$ cat src/rtl/rotator_pkg.sv
// Shared types and constants for the rotator arbiter slice.
// Optional feature macro: ROT_LEFT_EN (per-requester left-rotate direction).
package rotator_pkg;

  localparam int unsigned DATA_W = 8;
  localparam int unsigned AMT_W  = 3;

  typedef logic [DATA_W-1:0] data_t;
  typedef logic [AMT_W-1:0]  amt_t;

  // IDLE: output register empty, HOLD: output register full
  typedef enum logic {
    IDLE = 1'b0,
    HOLD = 1'b1
  } state_e;

  // A left rotate by n equals a right rotate by (DATA_W - n) mod DATA_W
  function automatic amt_t left_to_right_amt(input amt_t amt);
    return amt_t'(0) - amt;
  endfunction

endpackage

$ cat src/rtl/rotator_arbiter_if.sv
// Handshake bundle between two requesters, the arbiter and the result consumer.
// Optional feature macro: ROT_LEFT_EN adds req0_left/req1_left.
interface rotator_arbiter_if import rotator_pkg::*; ();

  logic [1:0] req_valid;
  logic [1:0] req_ready;
  data_t      req0_data;
  data_t      req1_data;
  amt_t       req0_amt;
  amt_t       req1_amt;
`ifdef ROT_LEFT_EN
  logic       req0_left;
  logic       req1_left;
`endif
  logic       out_valid;
  logic       out_ready;
  data_t      out_data;
  logic       out_id;

  // Requesters and consumer side
  modport master (
`ifdef ROT_LEFT_EN
    output req0_left, req1_left,
`endif
    output req_valid, req0_data, req1_data, req0_amt, req1_amt, out_ready,
    input  req_ready, out_valid, out_data, out_id
  );

  // Arbiter side
  modport slave (
`ifdef ROT_LEFT_EN
    input  req0_left, req1_left,
`endif
    input  req_valid, req0_data, req1_data, req0_amt, req1_amt, out_ready,
    output req_ready, out_valid, out_data, out_id
  );

endinterface

$ cat src/rtl/right_rotator.sv
// Combinational 8-bit right rotator shared by both requesters.
module right_rotator import rotator_pkg::*; (
  input  data_t data_i,
  input  amt_t  amt_i,
  output data_t data_o
);

  // Select the rotated operand for the requested amount
  always_comb begin
    data_o = data_i;
    unique case (amt_i)
      3'd0: data_o = data_i;
      3'd1: data_o = {data_i[0],   data_i[7:1]};
      3'd2: data_o = {data_i[1:0], data_i[7:2]};
      3'd3: data_o = {data_i[2:0], data_i[7:3]};
      3'd4: data_o = {data_i[3:0], data_i[7:4]};
      3'd5: data_o = {data_i[4:0], data_i[7:5]};
      3'd6: data_o = {data_i[5:0], data_i[7:6]};
      3'd7: data_o = {data_i[6:0], data_i[7]};
      default: data_o = data_i;
    endcase
  end

endmodule

$ cat src/rtl/rotator_arbiter.sv
// Two-requester arbiter in front of one shared right-rotate datapath with a
// single-entry output register (latency 1, one result per cycle sustained).
// Optional feature macro: ROT_LEFT_EN (per-requester left-rotate direction).
module rotator_arbiter import rotator_pkg::*; #(
  parameter bit RR_EN = 1'b1
) (
  input  logic              clk,
  input  logic              rst_n,
  rotator_arbiter_if.slave  bus
);

  state_e     state_q;
  logic       ptr_q;
  logic       out_valid_q;
  data_t      out_data_q;
  logic       out_id_q;

  logic       can_accept;
  logic       sel;
  logic [1:0] grant;
  logic       accept;
  data_t      rot_in;
  amt_t       rot_amt;
  data_t      rot_out;

  // Grant selection: single requester wins outright, contention resolved by
  // the pointer (round-robin) or requester 0 (fixed priority); no grant in reset
  always_comb begin
    can_accept = rst_n && ((state_q == IDLE) || ((state_q == HOLD) && bus.out_ready));
    sel        = 1'b0;
    unique case (bus.req_valid)
      2'b10:   sel = 1'b1;
      2'b11:   sel = RR_EN ? ptr_q : 1'b0;
      default: sel = 1'b0;
    endcase
    grant = '0;
    if (can_accept && bus.req_valid[sel]) begin
      grant[sel] = 1'b1;
    end
    accept = |grant;
  end

  // Operand steering into the shared datapath
  always_comb begin
    rot_in  = sel ? bus.req1_data : bus.req0_data;
    rot_amt = sel ? bus.req1_amt  : bus.req0_amt;
`ifdef ROT_LEFT_EN
    if (sel ? bus.req1_left : bus.req0_left) begin
      rot_amt = left_to_right_amt(rot_amt);
    end
`endif
  end

  right_rotator u_rot (
    .data_i (rot_in),
    .amt_i  (rot_amt),
    .data_o (rot_out)
  );

  // Output-register FSM with registered result, id and priority pointer
  always_ff @(posedge clk or negedge rst_n) begin
    if (!rst_n) begin
      state_q     <= IDLE;
      out_valid_q <= 1'b0;
      out_data_q  <= '0;
      out_id_q    <= 1'b0;
      ptr_q       <= 1'b0;
    end else begin
      if (accept) begin
        out_data_q <= rot_out;
        out_id_q   <= sel;
        ptr_q      <= ~sel;
      end
      unique case (state_q)
        IDLE: begin
          if (accept) begin
            state_q     <= HOLD;
            out_valid_q <= 1'b1;
          end
        end
        HOLD: begin
          // accept in HOLD implies out_ready, so the old result leaves as the new one lands
          if (!accept && bus.out_ready) begin
            state_q     <= IDLE;
            out_valid_q <= 1'b0;
          end
        end
        default: begin
          state_q     <= IDLE;
          out_valid_q <= 1'b0;
        end
      endcase
    end
  end

  assign bus.req_ready = grant;
  assign bus.out_valid = out_valid_q;
  assign bus.out_data  = out_data_q;
  assign bus.out_id    = out_id_q;

endmodule

$ cat src/flat_wrapper.sv
// flat-port wrapper written by rule: the top's interface ports become plain ports
module rotator_arbiter_flat import rotator_pkg::*;
#(
  parameter bit RR_EN = 1'b1
)
  (clk, rst_n, bus_req_valid, bus_req0_data, bus_req1_data, bus_req0_amt, bus_req1_amt, bus_out_ready, bus_req_ready, bus_out_valid, bus_out_data, bus_out_id);
  rotator_arbiter_if bus_i ();
  input  logic clk;
  input  logic rst_n;
  input wire logic [$bits(bus_i.req_valid)-1:0] bus_req_valid;
  input wire logic [$bits(bus_i.req0_data)-1:0] bus_req0_data;
  input wire logic [$bits(bus_i.req1_data)-1:0] bus_req1_data;
  input wire logic [$bits(bus_i.req0_amt)-1:0] bus_req0_amt;
  input wire logic [$bits(bus_i.req1_amt)-1:0] bus_req1_amt;
  input wire logic [$bits(bus_i.out_ready)-1:0] bus_out_ready;
  output wire logic [$bits(bus_i.req_ready)-1:0] bus_req_ready;
  output wire logic [$bits(bus_i.out_valid)-1:0] bus_out_valid;
  output wire logic [$bits(bus_i.out_data)-1:0] bus_out_data;
  output wire logic [$bits(bus_i.out_id)-1:0] bus_out_id;
  assign bus_i.req_valid = bus_req_valid;
  assign bus_i.req0_data = bus_req0_data;
  assign bus_i.req1_data = bus_req1_data;
  assign bus_i.req0_amt = bus_req0_amt;
  assign bus_i.req1_amt = bus_req1_amt;
  assign bus_i.out_ready = bus_out_ready;
  assign bus_req_ready = bus_i.req_ready;
  assign bus_out_valid = bus_i.out_valid;
  assign bus_out_data = bus_i.out_data;
  assign bus_out_id = bus_i.out_id;
  rotator_arbiter #(.RR_EN(RR_EN)) u_core (.clk(clk), .rst_n(rst_n), .bus(bus_i));
endmodule
$ cat config.mk
export PLATFORM = ihp-sg13g2
export DESIGN_NAME = rotator_arbiter_flat
export DESIGN_NICKNAME = d
export VERILOG_FILES = /design/src/rtl/rotator_pkg.sv /design/src/rtl/rotator_arbiter_if.sv /design/src/rtl/right_rotator.sv /design/src/rtl/rotator_arbiter.sv /design/src/flat_wrapper.sv
export SDC_FILE = /design/constraint.sdc
export NUM_CORES = 1
export LEC_CHECK = 0
export ABC_AREA = 1
export BUFFER_PORTS_ARGS = -buffer_cell sg13g2_buf_2
export CAP_MARGIN = 0
export CORE_MARGIN = 18
export CORE_UTILIZATION = 45
export CTS_BUF_LIST = sg13g2_buf_8 sg13g2_buf_16
export DETAILED_ROUTE_END_ITERATION = 7
export PLACE_DENSITY = 0.74
export SLEW_MARGIN = 15
export SYNTH_ARGS = -nofsm -noshare
export SYNTH_HDL_FRONTEND = slang
export SYNTH_SLANG_ARGS = --single-unit
$ cat constraint.sdc
create_clock -name clk -period 1.69 [get_ports clk]
set_input_delay 0.2535 -clock clk [delete_from_list [all_inputs] [get_ports clk]]
set_output_delay 0.2535 -clock clk [all_outputs]
set_load 0.05 [all_outputs]
## Word level (Yosys, flattened, before mapping)

Cells that the tools add are included.

| storage, ports and cells | value |
|---|---|
| flip-flop bits (word level) | 12 |
| input bits | 27 |
| output and inout port bits | 12 |
| word-level logic and storage cells | 45 |

| cells by class | value |
|---|---|
| muxes and demuxes | 15 |
| bitwise gates (word level) | 2 |
| reduce and logical (&&, ||, !) cells | 10 |
| $lt $le $gt $ge | 2 |
| equal/unequal tests | 11 |

Operators with widths:

| cell | number |
|---|---|
| 8-bit case mux with 8 select lines | 1 |
| 3-bit equality test, second input constant | 4 |
| 8-bit two-way mux | 1 |
| 1-bit two-way mux | 7 |
| 3-bit by 2-bit equality test with 1-bit output, second input constant | 2 |
| 1-bit case mux with 2 select lines | 3 |
| 1-bit logical AND | 5 |
| 2-bit equality test, second input constant | 2 |
| 3-bit by 1-bit equality test with 1-bit output, second input constant | 1 |
| 3-bit logical NOT | 1 |
| 3-bit two-way mux | 1 |
| 1-bit by 2-bit less-than comparator with 1-bit output, second input constant | 1 |
| 2-bit two-way mux | 1 |
| 2-bit by 1-bit inequality test with 1-bit output, second input constant | 1 |
| 2-bit inequality test, second input constant | 1 |
| 1-bit NOT | 2 |
| 2-bit AND reduction | 1 |
| 2-bit OR reduction | 1 |
| 1-bit demux with 1-bit select | 1 |
| 1-bit greater-or-equal comparator, second input constant | 1 |
| 1-bit logical NOT | 1 |
| 1-bit logical OR | 1 |

## Longest topological paths before layout

| logic depth | value |
|---|---|
| depth in word-level cells | 12 |
| gate-level depth with buffers | 12 |
| gate-level depth less buffers | 12 |

## Hierarchy

A second synthesis with hierarchy kept.

| second synthesis, totals | value |
|---|---|
| cell total of the unflattened synthesis | 235 |
| area, all modules | 2,424.0 µm² |

By module, submodules not included:

| module | times used | area each (µm²) | cells each |
|---|---|---|---|
| rotator_arbiter | 1 | 1,290.0 | 100 |
| right_rotator | 1 | 1,134.0 | 135 |

## Worst setup path after synthesis

OpenSTA, ideal clock, no wires.

| timing | value |
|---|---|
| path kind | input to output |
| start point | input port bus_req_valid[1] |
| end point | output port bus_req_ready[0] |
| stages | 6 |
| path slack | 0.346 ns |
| data required time | 1.436 ns |
| arrival | 1.090 ns |
| path through | o21ai_1 -> a21oi_1 -> inv_1 -> buf_1 -> buf_1 -> nor2b_1 |

| on the way | value |
|---|---|
| word-level cells in the longest chain between the ends | 7 |
| elaborated cells on any way between the ends | 12 |

Ends and longest elaborated chain:

| what | RTL line | RTL |
|---|---|---|
| start: declaration | flat_wrapper.sv:10 | `input wire logic [$bits(bus_i.req_valid)-1:0] bus_req_valid;` |
| 2-bit equality test | rotator_arbiter.sv:31 | `unique case (bus.req_valid)` |
| 1-bit case mux with 2 select lines | rotator_arbiter.sv:31 |  |
| 1-bit by 2-bit less-than comparator with 1-bit output (implied by the code) or 1-bit greater-or-equal comparator (tied branches) | rotator_arbiter.sv:38 | `grant[sel] = 1'b1;` |
| 1-bit logical AND (implied by the code) | rotator_arbiter.sv:38 |  |
| 1-bit two-way mux (implied by the code) | rotator_arbiter.sv:38 |  |
| 1-bit demux with 1-bit select | rotator_arbiter.sv:38 |  |
| 2-bit two-way mux (*) | rotator_arbiter.sv:37 | `if (can_accept && bus.req_valid[sel]) begin` |
| end: declaration | flat_wrapper.sv:16 | `output wire logic [$bits(bus_i.req_ready)-1:0] bus_req_ready;` |

Every way passes the cells marked *; elsewhere a longest branch is shown, timed or not. The select of a mux whose other input is x is not followed.

## Worst setup path in the final report

| timing | value |
|---|---|
| start point | register u_core.ptr_q |
| end point | register u_core.out_data_q[0] (netlist: u_core.bus.out_data[0]) |

| on the way | value |
|---|---|
| word-level cells in the longest chain between the ends | 7 |
| elaborated cells on any way between the ends | 22 |

Ends and longest elaborated chain:

| what | RTL line | RTL |
|---|---|---|
| start: declaration | rotator_arbiter.sv:13 | `logic ptr_q;` |
| start signal: assignment | rotator_arbiter.sv:72 | `ptr_q <= ~sel;` |
| 1-bit case mux with 2 select lines (*) | rotator_arbiter.sv:31 |  |
| 1-bit by 2-bit less-than comparator with 1-bit output (implied by the code) or 1-bit greater-or-equal comparator (tied branches) | rotator_arbiter.sv:38 |  |
| 1-bit logical AND (implied by the code) | rotator_arbiter.sv:38 |  |
| 1-bit two-way mux (implied by the code) | rotator_arbiter.sv:38 |  |
| 1-bit demux with 1-bit select | rotator_arbiter.sv:38 |  |
| 2-bit two-way mux | rotator_arbiter.sv:37 |  |
| 2-bit OR reduction | rotator_arbiter.sv:40 | `accept = \|grant;` |
| end signal: assignment | rotator_arbiter.sv:70 | `out_data_q <= rot_out;` |
| end: declaration | rotator_arbiter.sv:15 | `data_t out_data_q;` |

Marked as above.
A chain may end at the register's enable or synchronous reset.

==> impl_metrics.yaml <==
sta:
  finalSetupViolations: 0
  tightest_slew_ns: 0.443
  slew_viol_final: 0
  finalHoldViolCount: 0
  rsz0062_at_grt: "no"
  timing.slew.headroom_pct: 82.4
  period_minus_slack_ns: 1.43
  fin_setup_tns_ns: 0
  fmax_ghz: 0.698
  clock_skew_ns: 0.000181
  fin_crit_sh_pct: 84.7
  fanout_violations: 0
clock_network:
  cts_buffers: 3
  cts_resized: 0
  htreeDepth: 1
  cts_root_buf: "buf_8"
  insertion_delay_ns: 0.12
  ctsHoldBuffers: 0
  post-cts-setup-buffers: 0
  path_clk_slew_ns: 0.03
  cts_tree: "built"
  cts.sinks: 12
  clockBufferDepth: 2
die:
  fp.dieArea_mm2: 0.0120
  ios: 39
  nWellTaps: 0
  core_area_mm2: 0.00524
  die_w_um: 109
  rows: 19
  start_util_pct: 46.2
  die_y_um: 109
grt:
  grt_overflow: 0
  use_metal4_pct: 0.0804
  busiest_layer: "Metal2"
  grt_pass1_wl_um: 9190
  grt_max_degree: 9
  antenna_found_initial: 0
  use_metal3_pct: 9.12
  track_usage_pct: 6.57
  use_metal2_pct: 18.4
  grt_pass1_vias: 1491
synth:
  yosys_warnings: 1
  synth.avg_cell_area_um2: 11.0
  synth.net_count: 248
  netlist_instances: 221
  synth_top_area_share_pct: 24.3
  synth.area.top_cells: "dfrbpq_1 24%, nor3_1 19%, nor2_1 15%"
  netlist.top_cell.by_area: "dfrbpq_1"
  ys_types: 17
  syn_area_mm2: 0.00242
  synthFlopType: "dfrbpq_1"
  synth.ff_latch_count: 12
  yosysSeqAreaShare_pct: 24.3
routing:
  wl_metal4_um: 251
  metal2Wirelength_um: 3030
  wl_um: 5430
  route.metal3.wl_um: 2150
  first_pass_iters: 4
  first_iter_violations: 124
  num_vias: 1548
  ant_nets: 0
  avgViaCountPerCell: 5.82
  wl_per_cell_um: 20.4
  drc_errors: 0
worst_setup_path:
  cp_max_fo: 8
  crit_path_start_kind: "register"
  r2r-start: "u_core.ptr_q"
  cp.required_ns: 1.70
  crit_path_start: "u_core.ptr_q"
  cp.arrival_ns: 1.44
  endpoint_kind: "register"
  critPathKind: "register to register"
layout:
  fin_nets: 295
  final_cell_mix: "51 x nor2_1, 50 x nor3_1, 38 x buf_2"
  antenna_cells: 0
  layout_commonest_cell: "nor2_1"
  syn_to_final_growth_pct: 15.2
  final_layout_size_suffix_gt1_share_pct: 18.8
power:
  p_leak_nw: 160
  p_total_mw: 1.12
  power_density_mw_per_mm2: 403
  peakVddDrop_mv: 2.86
outcome:
  status: "complete, no violations"
placement:
  finalWeightedCongestion: 0.482
  port_buffers: 38
  dp_hpwl_um: 4380
worst_hold_path:
  hold_start: "u_core.bus.out_valid"
  min_path_type: "register to register"
run:
  max-cap-violations: 0
## through the flow
stage	util, %	cells	worst slack, ns	cell area (um^2)	hold WS (ns)
3_5_place_dp	51.9	263	0.160	2720	0.279
2_1_floorplan	-	221	0.346	2420	0.281
6_report	53.3	266	0.258	2790	0.279
3_3_place_gp	51.9	263	0.182	2720	0.273
5_1_grt	53.3	266	0.0778	2790	0.298
4_1_cts	53.3	266	0.260	2790	0.285
## flip-flops by register name, summed over array words and instances, names as in the netlist
signal	cells
u_core.state_q	1
u_core.bus.out_id	1
u_core.ptr_q	1
u_core.bus.out_data	8
u_core.bus.out_valid	1
## layer usage
layer	up-vias	part of all wire, %
Metal5	-	0
Metal4	0	4.6
Metal3	60	40
Metal2	667	56
Metal1	821	-
## cell type report
cell class,instances,area (um^2)
Fill cell,353,2450
Multi-Input combinational cell,182,1550
Sequential cell,12,588
Timing Repair Buffer,61,528
Clock buffer,3,70.8
Inverter,8,49.0
## cell usage after synthesis (4+ instances only)
master,instances
buf_2,11
buf_8,4
dfrbpq_1,12
inv_1,7
nand2_1,11
nand2_2,7
nand2b_1,18
nand3_1,12
nor2_1,51
nor2b_1,17
nor3_1,50
o21ai_1,12
## worst paths after layout
path                                          endpoint  slack, ns  depth (start not counted)
worst max-delay path            u_core.bus.out_data[0]       0.26                         10
worst min-delay path              u_core.bus.out_valid       0.28                          2
worst max register to register  u_core.bus.out_data[0]       0.26                         10
worst min register to register    u_core.bus.out_valid       0.28                          2
max in group asynchronous       u_core.bus.out_data[7]       1.05                          2
min in group asynchronous       u_core.bus.out_data[1]       0.38                          1
## critical path, stage by stage, from the launching register on
cell	delay, ns
dfrbpq_1	0.20
inv_4	0.03
nand2_2	0.05
nand2_2	0.11
buf_8	0.11
o21ai_1	0.36
nor3_1	0.13
nor2_1	0.10
nand3_1	0.12
nor2b_1	0.08
nor2b_1	0.04
## cell families after synthesis
kind of cell / after synthesis / share of synthesized area, %
AO/OA/AOI/OAI: 16 / 6.14
buffers and inverters: 27 / 11.5
flip-flops: 12 / 24.3
AND/OR/NAND/NOR: 166 / 58.1
## power breakdown
group | internal (mW) | switching (mW)
clock network | 0.131 | 0.0633
logic | 0.164 | 0.286
registers | 0.461 | 0.0185
total | 0.755 | 0.368
(Power assumes the default switching activity.)
